**src/rtl/awg_pkg.sv**
```systemverilog
// Shared widths, limits and field-select encoding for the AWG front-panel
// parameter controller.
package awg_pkg;

   localparam int FREQ_W  = 12;
   localparam int AMP_W   = 3;
   localparam int PHASE_W = 8;
   localparam int DAC_W   = 14;

   localparam logic [AMP_W-1:0]  AMP_MIN  = 3'd1;
   localparam logic [AMP_W-1:0]  AMP_MAX  = 3'd7;
   localparam logic [FREQ_W-1:0] FREQ_MAX = '1;

   typedef enum logic [1:0] {
      SEL_FREQ  = 2'd0,
      SEL_AMP   = 2'd1,
      SEL_PHASE = 2'd2
   } sel_e;

endpackage

```
**src/rtl/awg_param_ctrl_key_debounce.sv**
```systemverilog
// Push-button conditioner: 2-FF synchronizer, stability counter and a
// one-cycle pulse on each accepted press (debounced 1->0).
module key_debounce #(
   parameter int unsigned DEB_CYCLES = 500000
) (
   input  logic clk,
   input  logic rst_n,
   input  logic key_n_i,
   output logic press_o
);

   localparam int unsigned          CNT_W    = (DEB_CYCLES > 1) ? $clog2(DEB_CYCLES) : 1;
   localparam logic [CNT_W-1:0]     CNT_LAST = CNT_W'(DEB_CYCLES - 1);

   logic             sync1_q, sync2_q;
   logic             level_q, level_d;
   logic             press_q, press_d;
   logic [CNT_W-1:0] cnt_q, cnt_d;

   always_comb begin
      level_d = level_q;
      press_d = 1'b0;
      cnt_d   = '0;
      // Any cycle where the synced level agrees with the accepted level restarts the count.
      if (sync2_q != level_q) begin
         if (cnt_q == CNT_LAST) begin
            level_d = sync2_q;
            press_d = ~sync2_q;
         end else begin
            cnt_d = cnt_q + 1'b1;
         end
      end
   end

   always_ff @(posedge clk or negedge rst_n) begin
      if (!rst_n) begin
         sync1_q <= 1'b1;
         sync2_q <= 1'b1;
         level_q <= 1'b1;
         press_q <= 1'b0;
         cnt_q   <= '0;
      end else begin
         sync1_q <= key_n_i;
         sync2_q <= sync1_q;
         level_q <= level_d;
         press_q <= press_d;
         cnt_q   <= cnt_d;
      end
   end

   assign press_o = press_q;

endmodule

```
**src/rtl/awg_param_ctrl.sv**
```systemverilog
// Front-panel controller: debounced keys edit en/freq/amp/phase through a
// field-select FSM; all outputs registered and always within legal range.
module awg_param_ctrl
   import awg_pkg::*;
#(
   parameter int unsigned         DEB_CYCLES = 500000,
   parameter logic [FREQ_W-1:0]   FREQ_STEP  = 12'd16,
   parameter logic [FREQ_W-1:0]   FREQ_MIN   = 12'd1,
   parameter logic [FREQ_W-1:0]   FREQ_RST   = 12'd64,
   parameter logic [AMP_W-1:0]    AMP_RST    = 3'd1,
   parameter logic [PHASE_W-1:0]  PHASE_RST  = 8'd0
) (
   input  logic               clk,
   input  logic               rst_n,
   input  logic               key_sel_n,
   input  logic               key_up_n,
   input  logic               key_dn_n,
   input  logic               key_en_n,
   output logic               en,
   output logic [FREQ_W-1:0]  freq,
   output logic [AMP_W-1:0]   amp,
   output logic [PHASE_W-1:0] phase,
   output logic [1:0]         sel,
   output logic               upd
);

   logic sel_p, up_p, dn_p, en_p;

   key_debounce #(.DEB_CYCLES(DEB_CYCLES)) u_deb_sel (
      .clk(clk), .rst_n(rst_n), .key_n_i(key_sel_n), .press_o(sel_p));
   key_debounce #(.DEB_CYCLES(DEB_CYCLES)) u_deb_up (
      .clk(clk), .rst_n(rst_n), .key_n_i(key_up_n), .press_o(up_p));
   key_debounce #(.DEB_CYCLES(DEB_CYCLES)) u_deb_dn (
      .clk(clk), .rst_n(rst_n), .key_n_i(key_dn_n), .press_o(dn_p));
   key_debounce #(.DEB_CYCLES(DEB_CYCLES)) u_deb_en (
      .clk(clk), .rst_n(rst_n), .key_n_i(key_en_n), .press_o(en_p));

   sel_e               sel_q, sel_d;
   logic               en_q, en_d;
   logic [FREQ_W-1:0]  freq_q, freq_d;
   logic [AMP_W-1:0]   amp_q, amp_d;
   logic [PHASE_W-1:0] phase_q, phase_d;
   logic               chg_q, chg_d;
   logic               upd_q;

   logic                     edit_up, edit_dn;
   logic [FREQ_W:0]          freq_up;
   logic signed [FREQ_W:0]   freq_dn;

   always_ff @(posedge clk or negedge rst_n) begin
      if (!rst_n) begin
         sel_q <= SEL_FREQ;
      end else begin
         sel_q <= sel_d;
      end
   end

   always_comb begin
      sel_d = sel_q;
      case (sel_q)
         SEL_FREQ:  if (sel_p) sel_d = SEL_AMP;
         SEL_AMP:   if (sel_p) sel_d = SEL_PHASE;
         SEL_PHASE: if (sel_p) sel_d = SEL_FREQ;
         default:   sel_d = SEL_FREQ;
      endcase
   end

   // A sel press swallows any up/dn in the same cycle; up+dn together cancel.
   assign edit_up = up_p & ~dn_p & ~sel_p;
   assign edit_dn = dn_p & ~up_p & ~sel_p;

   assign freq_up = {1'b0, freq_q} + {1'b0, FREQ_STEP};
   assign freq_dn = $signed({1'b0, freq_q}) - $signed({1'b0, FREQ_STEP});

   always_comb begin
      en_d    = en_q ^ en_p;
      freq_d  = freq_q;
      amp_d   = amp_q;
      phase_d = phase_q;
      case (sel_q)
         SEL_FREQ: begin
            if (edit_up) begin
               freq_d = freq_up[FREQ_W] ? FREQ_MAX : freq_up[FREQ_W-1:0];
            end else if (edit_dn) begin
               freq_d = (freq_dn < $signed({1'b0, FREQ_MIN})) ? FREQ_MIN : freq_dn[FREQ_W-1:0];
            end
         end
         SEL_AMP: begin
            if (edit_up && (amp_q < AMP_MAX)) begin
               amp_d = amp_q + 1'b1;
            end else if (edit_dn && (amp_q > AMP_MIN)) begin
               amp_d = amp_q - 1'b1;
            end
         end
         SEL_PHASE: begin
            if (edit_up) begin
               phase_d = phase_q + 1'b1;
            end else if (edit_dn) begin
               phase_d = phase_q - 1'b1;
            end
         end
         default: ;
      endcase
      chg_d = (en_d != en_q) || (freq_d != freq_q) || (amp_d != amp_q) ||
              (phase_d != phase_q) || (sel_d != sel_q);
   end

   // chg_q marks the cycle the registers moved; upd trails it by one more cycle.
   always_ff @(posedge clk or negedge rst_n) begin
      if (!rst_n) begin
         en_q    <= 1'b0;
         freq_q  <= FREQ_RST;
         amp_q   <= AMP_RST;
         phase_q <= PHASE_RST;
         chg_q   <= 1'b0;
         upd_q   <= 1'b0;
      end else begin
         en_q    <= en_d;
         freq_q  <= freq_d;
         amp_q   <= amp_d;
         phase_q <= phase_d;
         chg_q   <= chg_d;
         upd_q   <= chg_q;
      end
   end

   assign en    = en_q;
   assign freq  = freq_q;
   assign amp   = amp_q;
   assign phase = phase_q;
   assign sel   = sel_q;
   assign upd   = upd_q;

endmodule

```
**config.mk**
```make
export PLATFORM = ihp-sg13g2
export DESIGN_NAME = awg_param_ctrl
export DESIGN_NICKNAME = d
export VERILOG_FILES = /design/src/rtl/awg_pkg.sv /design/src/rtl/awg_param_ctrl_key_debounce.sv /design/src/rtl/awg_param_ctrl.sv
export SDC_FILE = /design/constraint.sdc
export NUM_CORES = 1
export LEC_CHECK = 0
export BUFFER_PORTS_ARGS = -buffer_cell sg13g2_buf_2
export CORE_MARGIN = 24
export CORE_UTILIZATION = 51
export CTS_CLUSTER_DIAMETER = 150
export DETAILED_ROUTE_END_ITERATION = 8
export PLACE_DENSITY = 0.8
export SYNTH_ARGS = -nofsm -noshare
export SYNTH_HDL_FRONTEND = slang
export SYNTH_SLANG_ARGS = --single-unit
export TNS_END_PERCENT = 20
```
**constraint.sdc**
```tcl
create_clock -name clk -period 1.7 [get_ports clk]
set_input_delay 0.085 -clock clk [delete_from_list [all_inputs] [get_ports clk]]
set_output_delay 0.085 -clock clk [all_outputs]
set_load 0.01 [all_outputs]
```
==> results of run 1 <==
==> worst min-delay path by stage <==
stage                                from                          end  slack [ns]  cells past startpoint
5_1_grt                         key_sel_n  u_deb_sel.sync1_q$_DFF_PN1_        0.16                      3
2_1_floorplan                    key_dn_n   u_deb_dn.sync1_q$_DFF_PN1_        0.14                      1
6_report                  chg_q$_DFF_PN0_                upd$_DFF_PN0_        0.19                      0
4_1_cts                          key_en_n   u_deb_en.sync1_q$_DFF_PN1_        0.17                      3
3_3_place_gp   u_deb_up.sync1_q$_DFF_PN1_   u_deb_up.sync2_q$_DFF_PN1_        0.19                      0
3_5_place_dp   u_deb_up.sync1_q$_DFF_PN1_   u_deb_up.sync2_q$_DFF_PN1_        0.19                      0
==> power by group through the flow <==
stage / Sequential [mW] / Combinational (mW) / Clock, mW
3_3_place_gp: 3.90 / 0.0939 / 0
2_1_floorplan: 3.90 / 0.0405 / 0
5_1_grt: 3.88 / 0.116 / 4.08
4_1_cts: 3.87 / 0.105 / 3.92
3_5_place_dp: 3.90 / 0.0972 / 0
6_report: 3.87 / 0.103 / 3.88
==> layout by cell type, fill, tap and decap left out, drive strengths merged, types with 5 or more instances in the layout <==
cell,netlist,final
inv,35,43
dlygate4sd3,0,5
and4,10,10
nand3,29,29
buf,44,123
o21ai,19,19
or2,6,6
a21oi,21,21
xnor2,58,58
xor2,30,30
dfrbpq,120,120
nand3b,6,6
nand4,20,20
nor2b,11,11
a22oi,5,5
nor2,117,117
nor4,23,23
and2,12,12
nor3,32,32
nand2b,12,12
nand2,43,43
==> flip-flops by register name, summed over array words and instances, names as in the netlist, 2 cells and up <==
name	count
u_deb_sel.cnt_q	19
sel	2
u_deb_up.cnt_q	19
phase	8
freq	12
u_deb_dn.cnt_q	19
u_deb_en.cnt_q	19
amp	3
==> logic make-up after synthesis <==
group           count (synthesis)
flops                         120
xor+xnor                       88
simple gates                  328
compound gates                 52
mux                             4
buf+inv                        79
==> through the flow <==
step	instances	cell area (um2)	worst slack, ns	hold slack, ns	total power, mW
4_1_cts	763	13100	0.371	0.173	7.90
2_1_floorplan	671	11300	0.543	0.136	3.94
3_5_place_dp	701	11500	0.372	0.185	4.00
5_1_grt	763	13100	0.237	0.162	8.08
6_report	763	13100	0.359	0.188	7.86
3_3_place_gp	701	11500	0.402	0.186	3.99
==> layout make-up <==
type | count | area, um2
fillers | 1039 | 8290
flip-flops and latches | 120 | 5880
multi-input cells | 472 | 4770
clock buffers | 49 | 1500
repair buffers | 79 | 697
inverters | 35 | 192
clock inverters | 8 | 43.5
==> metal layers <==
layer / share of wire / track usage
Metal5: 0 / 0
Metal4: 0.038 / 0.00194
Metal3: 0.42 / 0.0970
Metal2: 0.54 / 0.168
==> critical path, cell delays in order, from the launching register on <==
cell and delay (ns):
dfrbpq_1 0.23, buf_1 0.15, nand2b_2 0.10, nor4_1 0.33
a22oi_1 0.20, nor2_1 0.11, xor2_1 0.11
==> flow_metrics.tcl, run 1 <==
set metrics [dict create \
    outcome "complete, but fails checks" \
    violations "fanout limit" \
    synth_cell_types 34 \
    die_h_um 197 \
    grt_setup_unrepaired "false" \
    power_frac_comb 0.013 \
    yosysMostFrequentCell "dfrbpq_1" \
    cts_resized 0 \
    synth_top_area_frac 0.520 \
    grt_pass1_wl_mm 30.2 \
    p_sw_mw 1.17 \
    nNetsFinal 763 \
    fin_crit_ns 1.34 \
    clock-sinks 120 \
    die_area_um2 38800 \
    grt_max_degree 17 \
    rows 38 \
    swShare 0.149 \
    wl_metal2_mm 9.62 \
    synthTopCellsByArea "dfrbpq_1 (52%), xnor2_1 (7.4%), nor2_1 (7.4%)" \
    cp.required_ns 1.94 \
    drv_fanout 1 \
    p_leak_nw 611 \
    via_count 4877 \
    clkLatencyLatePin_ns 0.37 \
    ant_nets 0 \
    maxSlewHeadroom 0.857 \
    core_area_um2 21400 \
    drv_slew 0 \
    wirelength_mm 17.8 \
    portBuffers 32 \
    wire_per_inst_um 23.3 \
    syn-cell-area_um2 11300 \
    diodes 0 \
    endpoint "phase[7]$_DFF_PN0_" \
    firstDrtPassIters 5 \
    first_global_vias 4963 \
    rrSetupSlack_ns 0.36 \
    rr_worst_depth 6 \
    ys_seq_elements 120 \
    drtIter0Drc 274 \
    clockBufferDepth 3 \
    critPathLaunchType "flip-flop" \
    cts_tree "done" \
    finalWeightedCongestion 0.501 \
    cts_made_buffers 49 \
    antenna_found_initial 0 \
    post-route-period-util 0.789 \
    dr_wl_metal3_mm 7.51 \
    syn_nets 677 \
    worst-path-max-fanout 6 \
    die_w_um 197 \
    hpwl_mm 12.7 \
    critPathKind "reg -> reg" \
    finalHoldViolCount 0 \
    timing.rr.start "u_deb_dn.press_o$_DFF_PN0_" \
    ir_worst_vdd_mv 6.77 \
    areaGrowthSynthToFinish_pct 15.8 \
    clock_skew_ns 0.00707 \
    setup_tns_ns 0 \
    yosys.area.top_type "dfrbpq_1" \
    max_cap_viol_count 0 \
    synth-main-ff-cell "dfrbpq_1" \
    intPower_mw 6.69 \
    io_pins 33 \
    drive_above_1_share 0.121 \
    avgSynthCellArea_um2 16.8 \
    worstPathArrival_ns 1.58 \
    yosys.area_share.xor_xnor 0.113 \
    cts-root-buf "buf_8" \
    r2r_end "phase[7]$_DFF_PN0_" \
    drc_errors 0 \
    fmax_ghz 0.746 \
    cp-end-kind "flip-flop" \
    drt-vias-per-instance 6.39 \
    ys_warn_count 1 \
    synth-compound-area-share 0.0453 \
    taps 0 \
    power_frac_seq 0.493 \
    path_clk_slew_ns 0.02 \
    synthCells 671 \
    ys_seq_area_frac 0.520 \
    muxShareOfSynthArea 0.00642 \
    synth_comb_area_leader "simple AND/OR/NAND/NOR gates" \
    worstHoldPathType "reg -> reg" \
    startpoint "u_deb_dn.press_o$_DFF_PN0_" \
    postCtsSetupBuffers 0 \
    clkPwrFrac 0.494 \
    netlist_top_cells_count "dfrbpq_1 (120), nor2_1 (115), xnor2_1 (58)" \
    grt_remaining_overflow 0 \
    wl_metal4_um 672 \
    track_usage 0.0646 \
    powerDensity_nw_per_um2 600 \
    start_util 0.529 \
    synth-simple-area-share 0.258 \
    worst_pin_slew_ns 0.357 \
    utilization 0.612 \
    setup_viol 0 \
    cts_htree_levels 5 \
    postCtsHoldBufs 5 \
]
Note: power is estimated with default switching activity, not from simulation.
==> run 2: changes to the inputs <==
==> constraint.sdc (replaced) <==
create_clock -name clk -period 1.4 [get_ports clk]
set_input_delay 0.07 -clock clk [delete_from_list [all_inputs] [get_ports clk]]
set_output_delay 0.07 -clock clk [all_outputs]
set_load 0.01 [all_outputs]
==> flow_metrics.tcl, run 2 (synthesis gave the netlist of run 1 again) <==
set metrics [dict create \
    outcome "complete, but fails checks" \
    wirelength_mm 17.8 \
    areaGrowthSynthToFinish_pct 16.1 \
    violations "fanout limit" \
    clock-sinks 120 \
    powerDensity_nw_per_um2 726 \
    portBuffers 32 \
    utilization 0.614 \
    cp-end-kind "flip-flop" \
    critPathLaunchType "flip-flop" \
    critPathKind "reg -> reg" \
    ant_nets 0 \
    clkLatencyLatePin_ns 0.37 \
    critPathBufInv 0 \
    fmax_ghz 0.785 \
    intPower_mw 8.12 \
    diodes 0 \
    wl_metal4_um 626 \
    cp.required_ns 1.64 \
    setup_viol 0 \
    hpwl_mm 12.6 \
    worstHoldPathType "in -> reg" \
    die_h_um 197 \
    cts_htree_levels 5 \
    finalWeightedCongestion 0.505 \
    worstPathArrival_ns 1.52 \
    maxSlewHeadroom 0.886 \
    setup_tns_ns 0 \
    max_cap_viol_count 0 \
    cts-root-buf "buf_8" \
    power_frac_comb 0.013 \
    drive_above_1_share 0.121 \
    drc_errors 0 \
    finalHoldViolCount 0 \
    drt-vias-per-instance 6.36 \
    grt_max_degree 17 \
    slowest_stage "or3_1" \
    core_area_um2 21400 \
    p_sw_mw 1.40 \
    drv_fanout 1 \
    swShare 0.147 \
    cts_resized 0 \
    wire_per_inst_um 23.1 \
    worst-path-max-fanout 7 \
    start_util 0.529 \
    die_w_um 197 \
    first_global_vias 4765 \
    clkPwrFrac 0.493 \
    post-route-period-util 0.910 \
    io_pins 33 \
    track_usage 0.0621 \
    fin_crit_ns 1.27 \
    drtIter0Drc 260 \
    via_count 4880 \
    p_leak_nw 606 \
    antenna_found_initial 0 \
    dr_wl_metal3_mm 7.37 \
    drv_slew 0 \
    ir_worst_vdd_mv 10.6 \
    rows 38 \
    clockBufferDepth 3 \
    taps 0 \
    final_common_cell "dfrbpq_1" \
    grt_pass1_wl_mm 29.3 \
    slowest_delay_ns 0.29 \
    clock_skew_ns 0.0154 \
    nNetsFinal 767 \
    cp_top_family "simple AND/OR/NAND/NOR gates" \
    grt_remaining_overflow 0 \
    final_cell_mix "dfrbpq_1 (120), nor2_1 (115), xnor2_1 (58)" \
    path_cells "nor3_2 > nand4_1 > or3_1 > a221oi_1 > a21oi_1" \
    power_frac_seq 0.494 \
    wl_metal2_mm 9.76 \
    die_area_um2 38800 \
    cts_made_buffers 49 \
    path_clk_slew_ns 0.02 \
    cts_tree "done" \
    power.total_mw 9.52 \
    firstDrtPassIters 4 \
    worst_pin_slew_ns 0.286 \
    fill_cells 1031 \
]
run 2: cell types whose count changed in the layout (fill, tap and decap cells not counted), sizes merged:
cell / delta
buf: +4
run 2: routing by layer:
layer,GRT usage,vias to the layer above,share of wire
Metal1,-,2511,-
Metal2,0.165,2220,0.55
Metal3,0.0911,149,0.41
Metal4,0.000342,0,0.035
Metal5,0,-,0
run 2: power by group through the flow:
stage	logic, mW	registers, mW	clock network, mW
2_1_floorplan	0.0492	4.73	0
6_report	0.123	4.70	4.69
3_3_place_gp	0.110	4.73	0
5_1_grt	0.137	4.70	4.91
4_1_cts	0.125	4.70	4.73
3_5_place_dp	0.115	4.74	0
run 2: what timing repair did:
item                                    CTS  global route
endpoints found under the setup margin    0             1
setup buffers                             0             2
hold buffers                              5             0
endpoints found under the hold margin     7             0
run 2: cell type report:
| class | count | area (um2) | share of cell area |
|---|---|---|---|
| clock inverters | 8 | 43.5 | 0.00332 |
| inverters | 35 | 192 | 0.0147 |
| multi-input cells | 472 | 4770 | 0.364 |
| repair buffers | 83 | 728 | 0.0555 |
| clock buffers | 49 | 1500 | 0.115 |
| flip-flops and latches | 120 | 5880 | 0.448 |
run 2: worst min-delay path, delay by kind of cell:
family | cells | cell delay, ns
buffers and inverters | 3 | 0.44
run 2: worst paths after layout:
kind	from	to	slack, ns	cells past startpoint
max	freq[7]$_DFF_PN0_	freq[7]$_DFF_PN0_	0.13	5
min	key_dn_n	u_deb_dn.sync1_q$_DFF_PN1_	0.18	3
max reg2reg	freq[7]$_DFF_PN0_	freq[7]$_DFF_PN0_	0.13	5
min reg2reg	u_deb_en.sync1_q$_DFF_PN1_	u_deb_en.sync2_q$_DFF_PN1_	0.19	0
max in group asynchronous	rst_n	u_deb_dn.cnt_q[11]$_DFF_PN0_	0.52	5
min in group asynchronous	rst_n	u_deb_en.cnt_q[15]$_DFF_PN0_	0.32	2
run 2: metrics by stage:
step                      area [um2]  hold slack, ns  setup slack, ns  std cells
after CTS                      13100           0.157            0.125        765
after detailed placement       11500           0.180            0.143        703
final                          13100           0.175            0.127        767
after global routing           13100           0.152         -0.00761        767
after floorplan                11300           0.121            0.243        671
after global placement         11500           0.182            0.194        703
==> run 3: changes to the inputs <==
--- a/config.mk
+++ b/config.mk
@@ -11,6 +11,7 @@
 export CTS_CLUSTER_DIAMETER = 150
 export DETAILED_ROUTE_END_ITERATION = 8
 export PLACE_DENSITY = 0.8
+export SETUP_SLACK_MARGIN = 0.3
 export SYNTH_ARGS = -nofsm -noshare
 export SYNTH_HDL_FRONTEND = slang
 export SYNTH_SLANG_ARGS = --single-unit
==> flow_metrics.tcl, run 3 (synthesis gave the netlist of run 1 again) <==
set metrics [dict create \
    dr_wl_metal3_mm 8.21 \
    areaGrowthSynthToFinish_pct 23.6 \
    fin_ws_ns 0.201 \
    antenna_found_initial 0 \
    worst_pin_slew_ns 0.291 \
    track_usage 0.0709 \
    fill_cells 939 \
    die_w_um 197 \
    drc_errors 0 \
    drt-vias-per-instance 6.55 \
    finalHoldViolCount 0 \
    nNetsFinal 832 \
    min_path_cells 3 \
    slowest_stage "nand4_1" \
    cts_tree "done" \
    power_frac_seq 0.490 \
    outcome "complete, but fails checks" \
    worstHoldPathType "in -> reg" \
    final_common_cell "nor2_1" \
    grt_max_degree 17 \
    drtIter0Drc 380 \
    rrSetupSlack_ns 0.20 \
    p_sw_mw 1.46 \
    clkPwrFrac 0.494 \
    setup_tns_ns 0 \
    maxSlewHeadroom 0.884 \
    p_leak_nw 577 \
    cts_htree_levels 5 \
    portBuffers 32 \
    hold_path_end "u_deb_dn.sync1_q$_DFF_PN1_" \
    clock-sinks 120 \
    diodes 0 \
    first_global_vias 5177 \
    firstDrtPassIters 5 \
    cts-root-buf "buf_8" \
    critPathLaunchType "flip-flop" \
    wl_metal2_mm 11.7 \
    wirelength_mm 21.4 \
    clock_skew_ns 0.00736 \
    hpwl_mm 12.9 \
    core_area_um2 21400 \
    start_util 0.529 \
    grt_remaining_overflow 0 \
    max_cap_viol_count 0 \
    critPathKind "reg -> reg" \
    timing.rr.start "u_deb_dn.cnt_q[7]$_DFF_PN0_" \
    worstPathArrival_ns 1.43 \
    grt_setup_unrepaired "true" \
    intPower_mw 8.14 \
    cts_made_buffers 49 \
    slowest_delay_ns 0.23 \
    swShare 0.152 \
    fmax_ghz 0.834 \
    worst-path-max-fanout 7 \
    violations "fanout limit" \
    drive_above_1_share 0.209 \
    grt_pass1_wl_mm 33.3 \
    final_cell_mix "nor2_1 (101), dfrbpq_1 (97), buf_1 (79)" \
    power_frac_comb 0.015 \
    via_count 5450 \
    wire_per_inst_um 25.7 \
    rr_worst_depth 7 \
    cp.required_ns 1.63 \
    drv_slew 0 \
    drv_fanout 1 \
    io_pins 33 \
    holdCritStartpoint "key_dn_n" \
    fin_crit_ns 1.20 \
    rows 38 \
    path_clk_slew_ns 0.02 \
    ant_nets 0 \
    die_area_um2 38800 \
    r2r_end "u_deb_dn.cnt_q[15]$_DFF_PN0_" \
    clockBufferDepth 3 \
    clkLatencyLatePin_ns 0.36 \
    path_cells "nand4_1 > nor3_2 > buf_8 > buf_1 > nand3_1 > xor2_1 > nor2_1" \
    cp-end-kind "flip-flop" \
    post-route-period-util 0.856 \
    die_h_um 197 \
    powerDensity_nw_per_um2 687 \
    taps 0 \
    finalWeightedCongestion 0.505 \
    ir_worst_vdd_mv 9.84 \
    setup_viol 0 \
    dp_slack_ns 0.0824 \
    wl_metal4_mm 1.51 \
]
==> run 3: cell count changes in the layout (fill, tap and decap cells not counted), sizes merged <==
| cell | change |
|---|---|
| buf | +65 |
==> run 3: power groups by stage <==
stage / combinational [mW] / clock (mW) / sequential (mW)
floorplan: 0.0492 / 0 / 4.73
global placement: 0.111 / 0 / 4.73
detailed placement: 0.116 / 0 / 4.74
CTS: 0.136 / 4.76 / 4.71
global route: 0.163 / 4.95 / 4.71
finish: 0.147 / 4.74 / 4.71
==> run 3: worst max path at each step <==
| stage | start | end |
|---|---|---|
| global route | u_deb_dn.cnt_q[7]$_DFF_PN0_ | u_deb_dn.cnt_q[15]$_DFF_PN0_ |
| global placement | u_deb_en.cnt_q[0]$_DFF_PN0_ | u_deb_en.cnt_q[11]$_DFF_PN0_ |
| CTS | freq[5]$_DFF_PN0_ | freq[7]$_DFF_PN0_ |
| finish | u_deb_dn.cnt_q[7]$_DFF_PN0_ | u_deb_dn.cnt_q[15]$_DFF_PN0_ |
| detailed placement | u_deb_en.cnt_q[0]$_DFF_PN0_ | u_deb_en.cnt_q[12]$_DFF_PN0_ |
| floorplan | u_deb_en.cnt_q[0]$_DFF_PN0_ | u_deb_en.cnt_q[16]$_DFF_PN0_ |
==> run 3: layer usage <==
metal / part of all wire / up-vias / GRT usage
Metal1: - / 2655 / -
Metal2: 0.54 / 2514 / 0.194
Metal3: 0.38 / 271 / 0.0970
Metal4: 0.071 / 10 / 0.00399
Metal5: 0.0019 / - / 0
==> run 3: final cells by class <==
class | count | area, um2 | share of cell area
clock inverters | 8 | 43.5 | 0.00312
repair buffers | 148 | 1390 | 0.0995
multi-input cells | 472 | 4920 | 0.352
flip-flops and latches | 120 | 5920 | 0.424
clock buffers | 49 | 1500 | 0.108
inverters | 35 | 192 | 0.0138
==> run 3: repair_timing <==
item | CTS | global route
setup buffers | 36 | 33
hold endpoints to repair | 5 | 0
endpoints found under the setup margin | 54 | 74
gates resized for setup | 20 | 51
hold buffers | 5 | 0
pin swaps | 13 | 32
==> run 3: critical path, delay by kind of cell, from the launching register on <==
family	cells	cell delay, ns
simple gates	4	0.56
xor+xnor	1	0.12
buf+inv	2	0.20
flops	1	0.20
==> run 3: through the flow <==
| stage | hold slack (ns) | instances | power (mW) | utilization | instance area (um2) |
|---|---|---|---|---|---|
| after global routing | 0.168 | 832 | 9.82 | 0.654 | 14000 |
| final | 0.180 | 832 | 9.60 | 0.654 | 14000 |
| after detailed placement | 0.181 | 701 | 4.85 | 0.536 | 11500 |
| after global placement | 0.180 | 701 | 4.85 | 0.536 | 11500 |
| after floorplan | 0.121 | 671 | 4.78 | - | 11300 |
| after CTS | 0.169 | 799 | 9.60 | 0.633 | 13500 |
